### src/rtl/axi_wr_slave_ep.sv
// AXI write-slave endpoint: queues AW requests, walks INCR bursts onto a memory write port, returns one B per burst.
// Optional build macro AXI_WR_STRB_CHK_EN: an all-zero wstrb beat is flagged as an error and not written.
module axi_wr_slave_ep #(
  parameter int PID_WIDTH     = 4,
  parameter int PADDR_WIDTH   = 32,
  parameter int PLENGTH_WIDTH = 8,
  parameter int PSIZE_WIDTH   = 3,
  parameter int PDATA_WIDTH   = 4,
  parameter int AW_DEPTH      = 4
) (
  input  logic                     clk,
  input  logic                     resetn,
  input  logic [PID_WIDTH-1:0]     awid,
  input  logic [PADDR_WIDTH-1:0]   awaddr,
  input  logic [PLENGTH_WIDTH-1:0] awlen,
  input  logic [PSIZE_WIDTH-1:0]   awsize,
  input  logic [1:0]               awburst,
  input  logic                     awvalid,
  output logic                     awready,
  input  logic [PID_WIDTH-1:0]     wid,
  input  logic [PDATA_WIDTH*8-1:0] wdata,
  input  logic [PDATA_WIDTH-1:0]   wstrb,
  input  logic                     wlast,
  input  logic                     wvalid,
  output logic                     wready,
  output logic [PID_WIDTH-1:0]     bid,
  output logic [1:0]               bresp,
  output logic                     bvalid,
  input  logic                     bready,
  output logic                     mem_we,
  output logic [PADDR_WIDTH-1:0]   mem_addr,
  output logic [PDATA_WIDTH*8-1:0] mem_wdata,
  output logic [PDATA_WIDTH-1:0]   mem_wstrb
);

  localparam int PTR_W = $clog2(AW_DEPTH);
  localparam int CNT_W = PTR_W + 1;

  typedef struct packed {
    logic [PID_WIDTH-1:0]     id;
    logic [PADDR_WIDTH-1:0]   addr;
    logic [PLENGTH_WIDTH-1:0] len;
    logic [PSIZE_WIDTH-1:0]   size;
    logic [1:0]               burst;
  } aw_entry_t;

  typedef enum logic [1:0] {
    S_IDLE  = 2'b00,
    S_BURST = 2'b01,
    S_RESP  = 2'b10
  } state_t;

  aw_entry_t                fifo_r [AW_DEPTH];
  logic [PTR_W-1:0]         wr_ptr_r;
  logic [PTR_W-1:0]         rd_ptr_r;
  logic [CNT_W-1:0]         count_r;
  logic [CNT_W-1:0]         count_nxt_s;
  logic                     awready_r;
  aw_entry_t                head_s;
  logic                     push_s;
  logic                     pop_s;
  logic                     load_s;
  logic                     beat_s;
  logic                     we_s;
  logic                     strb_err_s;
  logic                     beat_err_s;
  state_t                   state_r;
  state_t                   state_nxt_s;
  logic                     wready_r;
  logic [PADDR_WIDTH-1:0]   cur_addr_r;
  logic [PLENGTH_WIDTH-1:0] beat_cnt_r;
  logic                     err_r;
  logic                     bvalid_r;
  logic [PID_WIDTH-1:0]     bid_r;
  logic [1:0]               bresp_r;
  logic                     mem_we_r;
  logic [PADDR_WIDTH-1:0]   mem_addr_r;
  logic [PDATA_WIDTH*8-1:0] mem_wdata_r;
  logic [PDATA_WIDTH-1:0]   mem_wstrb_r;

  assign head_s      = fifo_r[rd_ptr_r];
  assign push_s      = awvalid && awready_r;
  assign count_nxt_s = count_r + CNT_W'(push_s) - CNT_W'(pop_s);

`ifdef AXI_WR_STRB_CHK_EN
  assign strb_err_s = (wstrb == {PDATA_WIDTH{1'b0}});
`else
  assign strb_err_s = 1'b0;
`endif

  // A beat past len without wlast is caught at the beat that should have carried wlast; err is sticky.
  assign beat_err_s = (wid != head_s.id) ||
                      (wlast && (beat_cnt_r != head_s.len)) ||
                      (!wlast && (beat_cnt_r == head_s.len)) ||
                      (head_s.burst != 2'b01) ||
                      strb_err_s;
  assign we_s = beat_s && !strb_err_s;

  // AW queue storage; contents need no reset since count_r qualifies them.
  always_ff @(posedge clk) begin
    if (push_s) begin
      fifo_r[wr_ptr_r] <= '{id: awid, addr: awaddr, len: awlen, size: awsize, burst: awburst};
    end
  end

  // AW queue pointers, occupancy and the registered not-full ready.
  always_ff @(posedge clk) begin
    if (!resetn) begin
      wr_ptr_r  <= {PTR_W{1'b0}};
      rd_ptr_r  <= {PTR_W{1'b0}};
      count_r   <= {CNT_W{1'b0}};
      awready_r <= 1'b0;
    end else begin
      if (push_s) begin
        wr_ptr_r <= wr_ptr_r + PTR_W'(1'b1);
      end
      if (pop_s) begin
        rd_ptr_r <= rd_ptr_r + PTR_W'(1'b1);
      end
      count_r   <= count_nxt_s;
      awready_r <= (count_nxt_s != CNT_W'(AW_DEPTH));
    end
  end

  // Burst sequencing: next state, head load, beat acceptance and head pop.
  always_comb begin
    state_nxt_s = state_r;
    load_s      = 1'b0;
    pop_s       = 1'b0;
    beat_s      = 1'b0;
    case (state_r)
      S_IDLE: begin
        if (count_r != {CNT_W{1'b0}}) begin
          state_nxt_s = S_BURST;
          load_s      = 1'b1;
        end else begin
          state_nxt_s = S_IDLE;
        end
      end
      S_BURST: begin
        beat_s = wvalid && wready_r;
        if (beat_s && wlast) begin
          state_nxt_s = S_RESP;
          pop_s       = 1'b1;
        end else begin
          state_nxt_s = S_BURST;
        end
      end
      S_RESP: begin
        if (bvalid_r && bready) begin
          if (count_r != {CNT_W{1'b0}}) begin
            state_nxt_s = S_BURST;
            load_s      = 1'b1;
          end else begin
            state_nxt_s = S_IDLE;
          end
        end else begin
          state_nxt_s = S_RESP;
        end
      end
      default: begin
        state_nxt_s = S_IDLE;
      end
    endcase
  end

  // State, beat datapath, memory port and B channel registers.
  always_ff @(posedge clk) begin
    if (!resetn) begin
      state_r     <= S_IDLE;
      wready_r    <= 1'b0;
      cur_addr_r  <= {PADDR_WIDTH{1'b0}};
      beat_cnt_r  <= {PLENGTH_WIDTH{1'b0}};
      err_r       <= 1'b0;
      bvalid_r    <= 1'b0;
      bid_r       <= {PID_WIDTH{1'b0}};
      bresp_r     <= 2'b00;
      mem_we_r    <= 1'b0;
      mem_addr_r  <= {PADDR_WIDTH{1'b0}};
      mem_wdata_r <= {(PDATA_WIDTH*8){1'b0}};
      mem_wstrb_r <= {PDATA_WIDTH{1'b0}};
    end else begin
      state_r  <= state_nxt_s;
      wready_r <= (state_nxt_s == S_BURST);
      mem_we_r <= we_s;
      if (load_s) begin
        cur_addr_r <= head_s.addr;
        beat_cnt_r <= {PLENGTH_WIDTH{1'b0}};
        err_r      <= 1'b0;
      end
      if (beat_s) begin
        mem_addr_r  <= cur_addr_r;
        mem_wdata_r <= wdata;
        mem_wstrb_r <= wstrb;
        cur_addr_r  <= cur_addr_r + (PADDR_WIDTH'(1'b1) << head_s.size);
        if (beat_cnt_r != {PLENGTH_WIDTH{1'b1}}) begin
          beat_cnt_r <= beat_cnt_r + PLENGTH_WIDTH'(1'b1);
        end
        err_r <= err_r | beat_err_s;
      end
      if (beat_s && wlast) begin
        bvalid_r <= 1'b1;
        bid_r    <= head_s.id;
        bresp_r  <= (err_r || beat_err_s) ? 2'b10 : 2'b00;
      end else if (bvalid_r && bready) begin
        bvalid_r <= 1'b0;
      end
    end
  end

  assign awready   = awready_r;
  assign wready    = wready_r;
  assign bvalid    = bvalid_r;
  assign bid       = bid_r;
  assign bresp     = bresp_r;
  assign mem_we    = mem_we_r;
  assign mem_addr  = mem_addr_r;
  assign mem_wdata = mem_wdata_r;
  assign mem_wstrb = mem_wstrb_r;

endmodule

### config.mk
export PLATFORM = ihp-sg13g2
export DESIGN_NAME = axi_wr_slave_ep
export DESIGN_NICKNAME = d
export VERILOG_FILES = /design/src/rtl/axi_wr_slave_ep.sv
export SDC_FILE = /design/constraint.sdc
export NUM_CORES = 1
export LEC_CHECK = 0
export ABC_AREA = 1
export BUFFER_PORTS_ARGS = -buffer_cell sg13g2_buf_2
export CORE_ASPECT_RATIO = 2
export CORE_UTILIZATION = 51
export DETAILED_ROUTE_END_ITERATION = 8
export PLACE_DENSITY_LB_ADDON = 0.05
export SLEW_MARGIN = 40
export SYNTH_ARGS = -nofsm -noshare
export SYNTH_HDL_FRONTEND = slang
export SYNTH_SLANG_ARGS = --single-unit
### constraint.sdc
create_clock -name clk -period 6.3 [get_ports clk]
set_input_delay 1.89 -clock clk [delete_from_list [all_inputs] [get_ports clk]]
set_output_delay 1.89 -clock clk [all_outputs]
set_load 0.005 [all_outputs]
==> impl_metrics.xml, run 1 <==
<?xml version="1.0" encoding="UTF-8"?>
<metrics>
  <group name="run_status">
    <metric name="status" unit="">complete, no violations</metric>
  </group>
  <group name="yosys">
    <metric name="syn-cell-area" unit="um2">28100</metric>
    <metric name="yosys.cell_types.count" unit="">35</metric>
    <metric name="ys_ff_latch" unit="">324</metric>
    <metric name="share_of_the_yosys_chip_area_belonging_to_registers" unit="%">56.4</metric>
    <metric name="synth.largest_area_cell" unit="">sg13g2_dfrbpq_1</metric>
    <metric name="ys.warnings.count" unit="">1</metric>
    <metric name="yosys.area.top_type_share" unit="%">56.4</metric>
    <metric name="yosys-top-cells-area" unit="">sg13g2_dfrbpq_1 56%, sg13g2_o21ai_1 10%, sg13g2_a21oi_1 7.9%</metric>
    <metric name="syn-mean-instance-area" unit="um2">15.7</metric>
    <metric name="syn_inst" unit="">1794</metric>
  </group>
  <group name="power">
    <metric name="p_per_area" unit="nW/um2">214</metric>
    <metric name="p_leak" unit="nW">1410</metric>
    <metric name="worst_ir_drop_vdd" unit="mV">4.44</metric>
    <metric name="report.power.total" unit="mW">7.44</metric>
  </group>
  <group name="die">
    <metric name="ioPinCount" unit="">173</metric>
    <metric name="die_h" unit="um">367</metric>
    <metric name="die_width" unit="um">201</metric>
    <metric name="well_tap_count" unit="">0</metric>
    <metric name="start_util" unit="%">51.7</metric>
    <metric name="fp.dieArea" unit="um2">73800</metric>
    <metric name="core-area" unit="um2">54500</metric>
    <metric name="placement_rows" unit="">87</metric>
  </group>
  <group name="detailed_routing">
    <metric name="route.detailed.drc" unit="">0</metric>
    <metric name="dr_total_vias" unit="">13309</metric>
    <metric name="routed_via_density" unit="">5.56</metric>
    <metric name="avgRoutedWirePerCell" unit="um">23.6</metric>
    <metric name="count_of_antenna_violating_nets_left_after_detailed_routing" unit="">0</metric>
    <metric name="wirelength" unit="um">56500</metric>
    <metric name="firstDrtPassIters" unit="">5</metric>
    <metric name="drt_iter0_drc" unit="">692</metric>
  </group>
  <group name="global_routing">
    <metric name="grt.total_usage" unit="%">10.1</metric>
    <metric name="global_route.usage.metal2" unit="%">26.1</metric>
    <metric name="antenna_found_initial" unit="">0</metric>
    <metric name="global_route_wire_length_before_repair" unit="um">87100</metric>
    <metric name="grt_pass1_vias" unit="">13343</metric>
    <metric name="grt.busiest_layer" unit="">Metal2</metric>
    <metric name="gr-usage-metal4" unit="%">0.408</metric>
    <metric name="globalRoutemetal3Util" unit="%">15.1</metric>
    <metric name="grt.overflow.total" unit="">0</metric>
    <metric name="grt_max_degree" unit="">9</metric>
  </group>
  <group name="cells_and_area">
    <metric name="n_antenna_cell" unit="">0</metric>
    <metric name="fraction_of_final_layout_cells_with_drive_strength_greater_than_1" unit="%">10.8</metric>
    <metric name="filler_cell_count" unit="">2882</metric>
    <metric name="layout.nets" unit="">2482</metric>
    <metric name="syn2layout_area_growth" unit="%">23.7</metric>
  </group>
  <group name="setup_path">
    <metric name="critical_path.startpoint_type" unit="">flop</metric>
    <metric name="critical_path_arrival" unit="ns">3.78</metric>
    <metric name="critical-path-max-stage-delay" unit="ns">0.43</metric>
    <metric name="critical_path.endpoint_type" unit="">flop</metric>
    <metric name="setup.worst_path.class" unit="">flop to flop</metric>
    <metric name="worst-path-max-fanout" unit="">8</metric>
    <metric name="slowest_stage" unit="">sg13g2_nand4_1</metric>
    <metric name="timing.critical_path.required" unit="ns">6.46</metric>
    <metric name="crit_top_cell" unit="">sg13g2_nand2_2</metric>
  </group>
  <group name="placed_design">
    <metric name="routability_cong" unit="">0.480</metric>
    <metric name="buffer_ports.inserted" unit="">171</metric>
    <metric name="post-dp-hpwl" unit="um">44400</metric>
  </group>
  <group name="min_path">
    <metric name="hold_class" unit="">flop to flop</metric>
  </group>
  <group name="cts">
    <metric name="htreeDepth" unit="">3</metric>
    <metric name="cts_tree" unit="">built</metric>
    <metric name="clk_transition_reported_paths" unit="ns">0.03</metric>
    <metric name="tritoncts_num_sinks" unit="">324</metric>
    <metric name="numCtsBuffers" unit="">50</metric>
    <metric name="cts.path.max_buffers" unit="">3</metric>
    <metric name="cts_hold_repair.buffers" unit="">0</metric>
    <metric name="cts_setup_buffers" unit="">0</metric>
    <metric name="postCtsResizedCells" unit="">0</metric>
    <metric name="insertion_delay" unit="ns">0.28</metric>
    <metric name="cts.root.buffer_cell" unit="">sg13g2_buf_16</metric>
  </group>
  <group name="timing">
    <metric name="number_of_max_slew_violations_in_the_final_report" unit="">0</metric>
    <metric name="finalSetupViolations" unit="">0</metric>
    <metric name="max_freq" unit="MHz">276</metric>
    <metric name="fanout_violations" unit="">0</metric>
    <metric name="hold_viol_final" unit="">0</metric>
    <metric name="period_share" unit="%">57.6</metric>
    <metric name="rsz_0062_raised_after_global_routing" unit="">no</metric>
    <metric name="worst_clock_skew" unit="ns">0.00743</metric>
    <metric name="slew_headroom" unit="%">73.1</metric>
    <metric name="finalWorstPathRequiredPeriod" unit="ns">3.63</metric>
    <metric name="final.setup.tns" unit="ns">0</metric>
    <metric name="tightest_slew" unit="ns">0.673</metric>
  </group>
  <group name="flow_run">
    <metric name="maximum_capacitance_violations" unit="">0</metric>
  </group>
</metrics>
-- final cells by class --
type / count / area (um2) / share of cell area [%]
Sequential cell: 324 / 15900 / 45.6
Multi-Input combinational cell: 1128 / 9960 / 28.6
Timing Repair Buffer: 339 / 2770 / 7.96
Clock buffer: 57 / 2590 / 7.43
Tie cell: 325 / 2360 / 6.78
Inverter: 219 / 1230 / 3.54
Clock inverter: 1 / 10.9 / 0.0313
-- layout by cell type (no fill, tap or decap), types with 57 or more instances in the layout --
master,count
sg13g2_dfrbpq_1,324
sg13g2_tiehi,324
sg13g2_o21ai_1,318
sg13g2_nand2_1,260
sg13g2_a21oi_1,246
sg13g2_inv_1,216
sg13g2_buf_2,171
sg13g2_buf_1,168
sg13g2_nor2_1,125
sg13g2_buf_16,57
-- sequential cells by signal, indices dropped and copies added, names as in the netlist, 3 cells and up, named ones only --
| name | cells |
|---|---|
| mem_wdata | 32 |
| beat_cnt_r | 8 |
| cur_addr_r | 32 |
| fifo_r | 196 |
| bid | 4 |
| count_r | 3 |
| mem_wstrb | 4 |
| mem_addr | 32 |
-- final timing paths --
path | start | endpoint | slack (ns) | depth (start not counted)
min | mem_wdata[28] | mem_wdata[28] | 0.28 | 2
max | flop | cur_addr_r[29] | 2.67 | 26
max reg2reg | flop | cur_addr_r[29] | 2.67 | 26
min reg2reg | mem_wdata[28] | mem_wdata[28] | 0.28 | 2
-- power by group --
group / total (mW) / switching [mW] / internal [mW]
Sequential: 4.14 / 0.281 / 3.86
Combinational: 1.35 / 0.825 / 0.528
Clock: 1.95 / 0.634 / 1.32
Total: 7.44 / 1.74 / 5.70
-- through the flow --
stage	worst slack [ns]	util, %	cells	hold WS (ns)	cell area [um2]
floorplan	3.43	-	2117	0.266	30500
global placement	2.58	59.1	2335	0.274	32200
detailed placement	2.47	59.1	2335	0.278	32200
CTS	2.72	63.9	2393	0.285	34800
global route	2.35	63.9	2393	0.299	34800
finish	2.67	63.9	2393	0.283	34800
-- kinds of logic (layout without fill, tap and decap cells) --
| logic type | count (synthesis) | in the layout | share of synthesized area (%) |
|---|---|---|---|
| muxes | 2 | 2 | 0.129 |
| xor gates and xnor gates | 27 | 27 | 1.39 |
| DFF | 324 | 324 | 56.4 |
| and+or+nand+nor | 492 | 492 | 13.8 |
| buffers and inverters | 340 | 616 | 8.11 |
| AOI/OAI and AO/OA | 607 | 607 | 20.1 |
| other | 2 | 325 | 0.0516 |
-- synth_stat cells (all sizes together) --
cell,count
nor4,3
a22oi,19
a21o,8
o21ai,318
nand3b,6
nand3,28
tiehi,1
dfrbpq,324
a221oi,14
nor3,21
mux2,2
nor2,132
nor2b,12
and3,2
buf,121
nand4,6
xnor2,24
or2,1
a21oi,248
xor2,3
inv,219
and2,2
tielo,1
nand2,270
nand2b,9
-- worst max-delay path, delay by kind of cell (launching register included) --
family | cells | cell delay, ns
AO/OA/AOI/OAI | 2 | 0.28
buffers and inverters | 4 | 0.64
AND/OR/NAND/NOR | 20 | 2.32
flip-flops | 1 | 0.27
-- routing by layer --
metal | up-vias | routed length, um
Metal5 | - | 9
Metal4 | 4 | 1910
Metal3 | 245 | 23700
Metal2 | 6022 | 30900
Metal1 | 7038 | -
(Power assumes the default switching activity.)
==> run 2, diff against run 1 <==
==> constraint.sdc (replaced) <==
create_clock -name clk -period 3.64 [get_ports clk]
set_input_delay 1.092 -clock clk [delete_from_list [all_inputs] [get_ports clk]]
set_output_delay 1.092 -clock clk [all_outputs]
set_load 0.005 [all_outputs]
==> run 2 against run 1 <==
- global-route usage decreased by 0.083 points
- largest power group unchanged
- count of clock-buffer cells in the layout unchanged
- clock power is 73% higher
- total power increased by 73%
- sequential power increased by 73%
==> impl_metrics.xml, run 2 (synthesis gave the netlist of run 1 again) <==
<?xml version="1.0" encoding="UTF-8"?>
<metrics>
  <group name="run_status">
    <metric name="status" unit="">complete, no violations</metric>
  </group>
  <group name="placed_design">
    <metric name="post-dp-hpwl" unit="um">44200</metric>
    <metric name="buffer_ports.inserted" unit="">171</metric>
    <metric name="placed_cells" unit="">2344</metric>
    <metric name="placement.cell_area" unit="um2">32300</metric>
    <metric name="routability_cong" unit="">0.479</metric>
  </group>
  <group name="power">
    <metric name="worst_ir_drop_vdd" unit="mV">19.7</metric>
    <metric name="report.power.total" unit="mW">12.9</metric>
    <metric name="p_per_area" unit="nW/um2">369</metric>
    <metric name="p_leak" unit="nW">1410</metric>
  </group>
  <group name="cts">
    <metric name="postCtsResizedCells" unit="">0</metric>
    <metric name="numCtsBuffers" unit="">50</metric>
    <metric name="htreeDepth" unit="">3</metric>
    <metric name="cts_hold_repair.buffers" unit="">0</metric>
    <metric name="cts.path.max_buffers" unit="">3</metric>
    <metric name="cts.root.buffer_cell" unit="">sg13g2_buf_16</metric>
    <metric name="cts_tree" unit="">built</metric>
    <metric name="tritoncts_num_sinks" unit="">324</metric>
    <metric name="cts_setup_buffers" unit="">0</metric>
    <metric name="insertion_delay" unit="ns">0.28</metric>
    <metric name="clk_transition_reported_paths" unit="ns">0.02</metric>
  </group>
  <group name="detailed_routing">
    <metric name="dr_total_vias" unit="">13348</metric>
    <metric name="metal4_wirelength" unit="um">1460</metric>
    <metric name="wirelength" unit="um">56300</metric>
    <metric name="drt_iter0_drc" unit="">726</metric>
    <metric name="route.layer.metal2.wl" unit="um">30800</metric>
    <metric name="metal3_layer_wire_length_in_the_routed_design" unit="um">24000</metric>
    <metric name="avgRoutedWirePerCell" unit="um">23.4</metric>
    <metric name="count_of_antenna_violating_nets_left_after_detailed_routing" unit="">0</metric>
    <metric name="routed_via_density" unit="">5.55</metric>
    <metric name="firstDrtPassIters" unit="">5</metric>
    <metric name="route.detailed.drc" unit="">0</metric>
  </group>
  <group name="cells_and_area">
    <metric name="syn2layout_area_growth" unit="%">24.1</metric>
    <metric name="n_antenna_cell" unit="">0</metric>
    <metric name="design_area" unit="um2">34900</metric>
    <metric name="largest_register_ff_count" unit="">196</metric>
    <metric name="fraction_of_final_layout_cells_with_drive_strength_greater_than_1" unit="%">11.1</metric>
    <metric name="register_with_the_most_flip_flops" unit="">fifo_r</metric>
    <metric name="utilization" unit="%">64.1</metric>
    <metric name="final_cell_mix" unit="">324 x sg13g2_dfrbpq_1, 324 x sg13g2_tiehi, 318 x sg13g2_o21ai_1</metric>
    <metric name="filler_cell_count" unit="">2842</metric>
    <metric name="layout.nets" unit="">2492</metric>
    <metric name="final_cell_count_no_fill" unit="">2403</metric>
  </group>
  <group name="die">
    <metric name="die_width" unit="um">201</metric>
    <metric name="placement_rows" unit="">87</metric>
    <metric name="fp.dieArea" unit="um2">73800</metric>
    <metric name="core-area" unit="um2">54500</metric>
    <metric name="die_h" unit="um">367</metric>
    <metric name="well_tap_count" unit="">0</metric>
    <metric name="ioPinCount" unit="">173</metric>
    <metric name="start_util" unit="%">51.7</metric>
  </group>
  <group name="timing">
    <metric name="finalWorstPathRequiredPeriod" unit="ns">3.22</metric>
    <metric name="fanout_violations" unit="">0</metric>
    <metric name="slew_headroom" unit="%">69.9</metric>
    <metric name="hold_viol_final" unit="">0</metric>
    <metric name="number_of_max_slew_violations_in_the_final_report" unit="">0</metric>
    <metric name="worst_clock_skew" unit="ns">0.00836</metric>
    <metric name="final.setup.tns" unit="ns">0</metric>
    <metric name="finalSetupViolations" unit="">0</metric>
    <metric name="period_share" unit="%">88.4</metric>
    <metric name="rsz_0062_raised_after_global_routing" unit="">no</metric>
    <metric name="tightest_slew" unit="ns">0.755</metric>
    <metric name="max_freq" unit="MHz">311</metric>
  </group>
  <group name="setup_path">
    <metric name="timing.critical_path.required" unit="ns">3.80</metric>
    <metric name="reg2reg_to" unit="">cur_addr_r[24]</metric>
    <metric name="worst-r2r-setup-slack" unit="ns">0.42</metric>
    <metric name="critical_path.startpoint_type" unit="">flop</metric>
    <metric name="worst-path-max-fanout" unit="">8</metric>
    <metric name="setup.worst_path.class" unit="">flop to flop</metric>
    <metric name="r2r_cells" unit="">24</metric>
    <metric name="critical_path.endpoint_type" unit="">flop</metric>
    <metric name="critical_path_arrival" unit="ns">3.38</metric>
  </group>
  <group name="global_routing">
    <metric name="antenna_found_initial" unit="">0</metric>
    <metric name="grt.overflow.total" unit="">0</metric>
    <metric name="grt_max_degree" unit="">9</metric>
    <metric name="global_route_wire_length_before_repair" unit="um">86900</metric>
    <metric name="grt_pass1_vias" unit="">13250</metric>
    <metric name="grt.total_usage" unit="%">10.1</metric>
  </group>
  <group name="min_path">
    <metric name="hold_class" unit="">flop to flop</metric>
    <metric name="min_path_cells" unit="">2</metric>
    <metric name="hold_end" unit="">mem_wdata[29]</metric>
    <metric name="worstHoldStart" unit="">mem_wdata[29]</metric>
  </group>
  <group name="flow_run">
    <metric name="maximum_capacitance_violations" unit="">0</metric>
  </group>
</metrics>
-- run 2: metrics by stage --
step | hold slack [ns] | setup WS [ns]
6_report | 0.283 | 0.421
5_1_grt | 0.298 | 0.0974
4_1_cts | 0.285 | 0.265
3_5_place_dp | 0.278 | 0.278
3_3_place_gp | 0.274 | 0.390
2_1_floorplan | 0.266 | 1.17
-- run 2: final cells by class --
type                            count  area, um2  area share, %
Clock buffer                       57       2590           7.41
Clock inverter                      1       10.9         0.0312
Inverter                          219       1230           3.53
Multi-Input combinational cell   1128       9960           28.5
Sequential cell                   324      15900           45.5
Tie cell                          325       2360           6.76
Timing Repair Buffer              349       2880           8.26
-- run 2: report_power, final --
group	total, mW	switching, mW	internal [mW]
combinational	2.36	1.44	0.920
sequential	7.15	0.473	6.68
clock	3.37	1.09	2.28
total	12.9	3.01	9.87
-- run 2: worst max path at each step --
stage / startpoint / end / slack (ns)
after CTS: flop / cur_addr_r[29] / 0.27
after detailed placement: flop / cur_addr_r[29] / 0.28
after floorplan: flop / cur_addr_r[31] / 1.17
after global placement: flop / cur_addr_r[31] / 0.39
final: flop / cur_addr_r[24] / 0.42
after global routing: flop / cur_addr_r[24] / 0.1
-- run 2: critical path, stage by stage (launching register included) --
cell and delay, ns:
sg13g2_dfrbpq_1 0.30, sg13g2_buf_1 0.21, sg13g2_buf_1 0.23, sg13g2_nand2_1 0.12, sg13g2_nand2_1 0.06, sg13g2_nor2b_2 0.04
sg13g2_nor2_2 0.07, sg13g2_nand2_1 0.08, sg13g2_nor2_1 0.10, sg13g2_xnor2_1 0.17, sg13g2_nand2_2 0.08, sg13g2_nand2_2 0.06
sg13g2_nand3_1 0.10, sg13g2_nand2_2 0.06, sg13g2_nand2_2 0.06, sg13g2_nand2_2 0.04, sg13g2_nand3_1 0.10, sg13g2_nand2_2 0.09
sg13g2_nand4_1 0.21, sg13g2_nor3_2 0.23, sg13g2_nand3_1 0.20, sg13g2_nor2_2 0.17, sg13g2_nand3_1 0.14, sg13g2_a21oi_1 0.11
sg13g2_o21ai_1 0.07
-- run 2: per-layer routing --
layer	vias up	track usage (%)	part of all wire, %
Metal1	7055	-	-
Metal2	6070	26.1	55
Metal3	223	15.0	43
Metal4	0	0.124	2.6
Metal5	-	0	0
==> run 3, diff against run 2 <==
==> constraint.sdc (replaced) <==
create_clock -name clk -period 3.4 [get_ports clk]
set_input_delay 1.02 -clock clk [delete_from_list [all_inputs] [get_ports clk]]
set_output_delay 1.02 -clock clk [all_outputs]
set_load 0.005 [all_outputs]
==> run 3 against run 2 <==
- worst hold slack lost 0.0011 ns
- critical path depth grew 1
- die area is the same
- flip-flop and latch count is the same
- critical endpoint unchanged
- highest routed layer is now Metal5
==> impl_metrics.xml, run 3 (synthesis gave the netlist of run 1 again) <==
<?xml version="1.0" encoding="UTF-8"?>
<metrics>
  <group name="timing">
    <metric name="hold_viol_final" unit="">0</metric>
    <metric name="finalSetupViolations" unit="">0</metric>
    <metric name="finalWorstPathRequiredPeriod" unit="ns">3.04</metric>
    <metric name="slew_headroom" unit="%">77.5</metric>
    <metric name="max_freq" unit="MHz">329</metric>
    <metric name="finalWorstSetupSlack" unit="ns">0.359</metric>
    <metric name="worst_clock_skew" unit="ns">0.00563</metric>
    <metric name="final.setup.tns" unit="ns">0</metric>
    <metric name="period_share" unit="%">89.4</metric>
    <metric name="number_of_max_slew_violations_in_the_final_report" unit="">0</metric>
    <metric name="tightest_slew" unit="ns">0.564</metric>
    <metric name="fanout_violations" unit="">0</metric>
    <metric name="rsz_0062_raised_after_global_routing" unit="">no</metric>
  </group>
  <group name="detailed_routing">
    <metric name="wirelength" unit="um">56500</metric>
    <metric name="routed_via_density" unit="">5.53</metric>
    <metric name="route.detailed.drc" unit="">0</metric>
    <metric name="drt_iter0_drc" unit="">618</metric>
    <metric name="avgRoutedWirePerCell" unit="um">23.5</metric>
    <metric name="count_of_antenna_violating_nets_left_after_detailed_routing" unit="">0</metric>
    <metric name="dr_total_vias" unit="">13302</metric>
    <metric name="firstDrtPassIters" unit="">5</metric>
  </group>
  <group name="cells_and_area">
    <metric name="utilization" unit="%">64.1</metric>
    <metric name="layout.nets" unit="">2494</metric>
    <metric name="final-seq-area" unit="um2">15900</metric>
    <metric name="combined_area_of_the_multi_input_logic_cells" unit="um2">9960</metric>
    <metric name="filler_cell_count" unit="">2853</metric>
    <metric name="fraction_of_final_layout_cells_with_drive_strength_greater_than_1" unit="%">10.9</metric>
    <metric name="final_cell_mix" unit="">324 x sg13g2_dfrbpq_1, 324 x sg13g2_tiehi, 318 x sg13g2_o21ai_1</metric>
    <metric name="register_with_the_most_flip_flops" unit="">fifo_r</metric>
    <metric name="largest_register_ff_count" unit="">196</metric>
    <metric name="n_antenna_cell" unit="">0</metric>
    <metric name="syn2layout_area_growth" unit="%">24.1</metric>
  </group>
  <group name="power">
    <metric name="p_per_area" unit="nW/um2">395</metric>
    <metric name="report.power.total" unit="mW">13.8</metric>
    <metric name="worst_ir_drop_vdd" unit="mV">8.09</metric>
    <metric name="p_leak" unit="nW">1410</metric>
  </group>
  <group name="run_status">
    <metric name="status" unit="">complete, no violations</metric>
  </group>
  <group name="setup_path">
    <metric name="critical_path.endpoint_type" unit="">flop</metric>
    <metric name="critical_path.startpoint_type" unit="">flop</metric>
    <metric name="r2r_cells" unit="">25</metric>
    <metric name="slowest_stage" unit="">sg13g2_dfrbpq_1</metric>
    <metric name="timing.critical_path.required" unit="ns">3.54</metric>
    <metric name="worstPathBufferInverterCount" unit="">1</metric>
    <metric name="crit_top_cell" unit="">sg13g2_nand2_2</metric>
    <metric name="setup.worst_path.class" unit="">flop to flop</metric>
    <metric name="critical_path_arrival" unit="ns">3.18</metric>
    <metric name="worst_path_dominant_cell_family" unit="">simple AND/OR/NAND/NOR gates</metric>
    <metric name="critical-path-max-stage-delay" unit="ns">0.33</metric>
    <metric name="worst-r2r-setup-slack" unit="ns">0.36</metric>
    <metric name="worst-path-max-fanout" unit="">8</metric>
    <metric name="reg2reg_to" unit="">cur_addr_r[24]</metric>
  </group>
  <group name="global_routing">
    <metric name="antenna_found_initial" unit="">0</metric>
    <metric name="grt_max_degree" unit="">9</metric>
    <metric name="global_route_wire_length_before_repair" unit="um">88200</metric>
    <metric name="grt.total_usage" unit="%">10.2</metric>
    <metric name="grt_pass1_vias" unit="">13510</metric>
    <metric name="grt.overflow.total" unit="">0</metric>
  </group>
  <group name="die">
    <metric name="die_width" unit="um">201</metric>
    <metric name="start_util" unit="%">51.7</metric>
    <metric name="core-area" unit="um2">54500</metric>
    <metric name="placement_rows" unit="">87</metric>
    <metric name="ioPinCount" unit="">173</metric>
    <metric name="well_tap_count" unit="">0</metric>
    <metric name="die_h" unit="um">367</metric>
    <metric name="fp.dieArea" unit="um2">73800</metric>
  </group>
  <group name="min_path">
    <metric name="hold_end" unit="">mem_addr[17]</metric>
    <metric name="hold_class" unit="">flop to flop</metric>
    <metric name="min_path_cells" unit="">2</metric>
    <metric name="worstHoldStart" unit="">mem_addr[17]</metric>
  </group>
  <group name="cts">
    <metric name="clk_transition_reported_paths" unit="ns">0.02</metric>
    <metric name="numCtsBuffers" unit="">50</metric>
    <metric name="tritoncts_num_sinks" unit="">324</metric>
    <metric name="cts.root.buffer_cell" unit="">sg13g2_buf_16</metric>
    <metric name="cts.path.max_buffers" unit="">3</metric>
    <metric name="postCtsResizedCells" unit="">0</metric>
    <metric name="cts_tree" unit="">built</metric>
    <metric name="htreeDepth" unit="">3</metric>
    <metric name="insertion_delay" unit="ns">0.28</metric>
  </group>
  <group name="placed_design">
    <metric name="routability_cong" unit="">0.485</metric>
    <metric name="dpl_worst_slack" unit="ns">0.148</metric>
    <metric name="post-dp-hpwl" unit="um">44500</metric>
    <metric name="buffer_ports.inserted" unit="">171</metric>
  </group>
  <group name="flow_run">
    <metric name="maximum_capacitance_violations" unit="">0</metric>
  </group>
</metrics>
## run 3: metrics by stage
step,hold slack (ns),cells,instance area (um2)
2_1_floorplan,0.266,2117,30500
3_3_place_gp,0.273,2344,32300
3_5_place_dp,0.278,2344,32300
4_1_cts,0.285,2402,34900
5_1_grt,0.296,2405,34900
6_report,0.282,2405,34900
## run 3: cell type report
type / count / share of cell area (%)
clock buffers: 57 / 7.41
repair buffers: 351 / 8.26
flip-flops and latches: 324 / 45.5
multi-input cells: 1128 / 28.5
clock inverters: 1 / 0.0312
tie cells: 325 / 6.76
inverters: 219 / 3.53
## run 3: where the power goes
group	internal (mW)	total, mW	switching (mW)
combinational	0.983	2.53	1.55
sequential	7.15	7.65	0.503
clock	2.44	3.60	1.16
total	10.6	13.8	3.22
## run 3: worst max-delay path by stage
stage          cells after the start  startpoint  slack [ns]             end
5_1_grt                           26        flop        0.11  cur_addr_r[29]
6_report                          25        flop        0.36  cur_addr_r[24]
2_1_floorplan                     25        flop        0.93  cur_addr_r[31]
4_1_cts                           25        flop        0.13  cur_addr_r[29]
3_5_place_dp                      25        flop        0.15  cur_addr_r[29]
3_3_place_gp                      25        flop        0.25  cur_addr_r[31]
## run 3: layer usage
| metal | GRT usage (%) | wire length [um] | vias to the layer above |
|---|---|---|---|
| Metal1 | - | - | 7070 |
| Metal2 | 26.3 | 30800 | 5987 |
| Metal3 | 15.2 | 23900 | 241 |
| Metal4 | 0.160 | 1680 | 4 |
| Metal5 | 0 | 55 | - |
## run 3: worst min-delay path, delay by kind of cell (launching register included)
kind	cells	cell delay, ns
compound gates	1	0.05
flops	1	0.17
buf+inv	1	0.03
## run 3: what timing repair did
item                                    CTS  global route
endpoints found under the setup margin    0             6
setup buffers                             0             3
hold buffers                              0             0
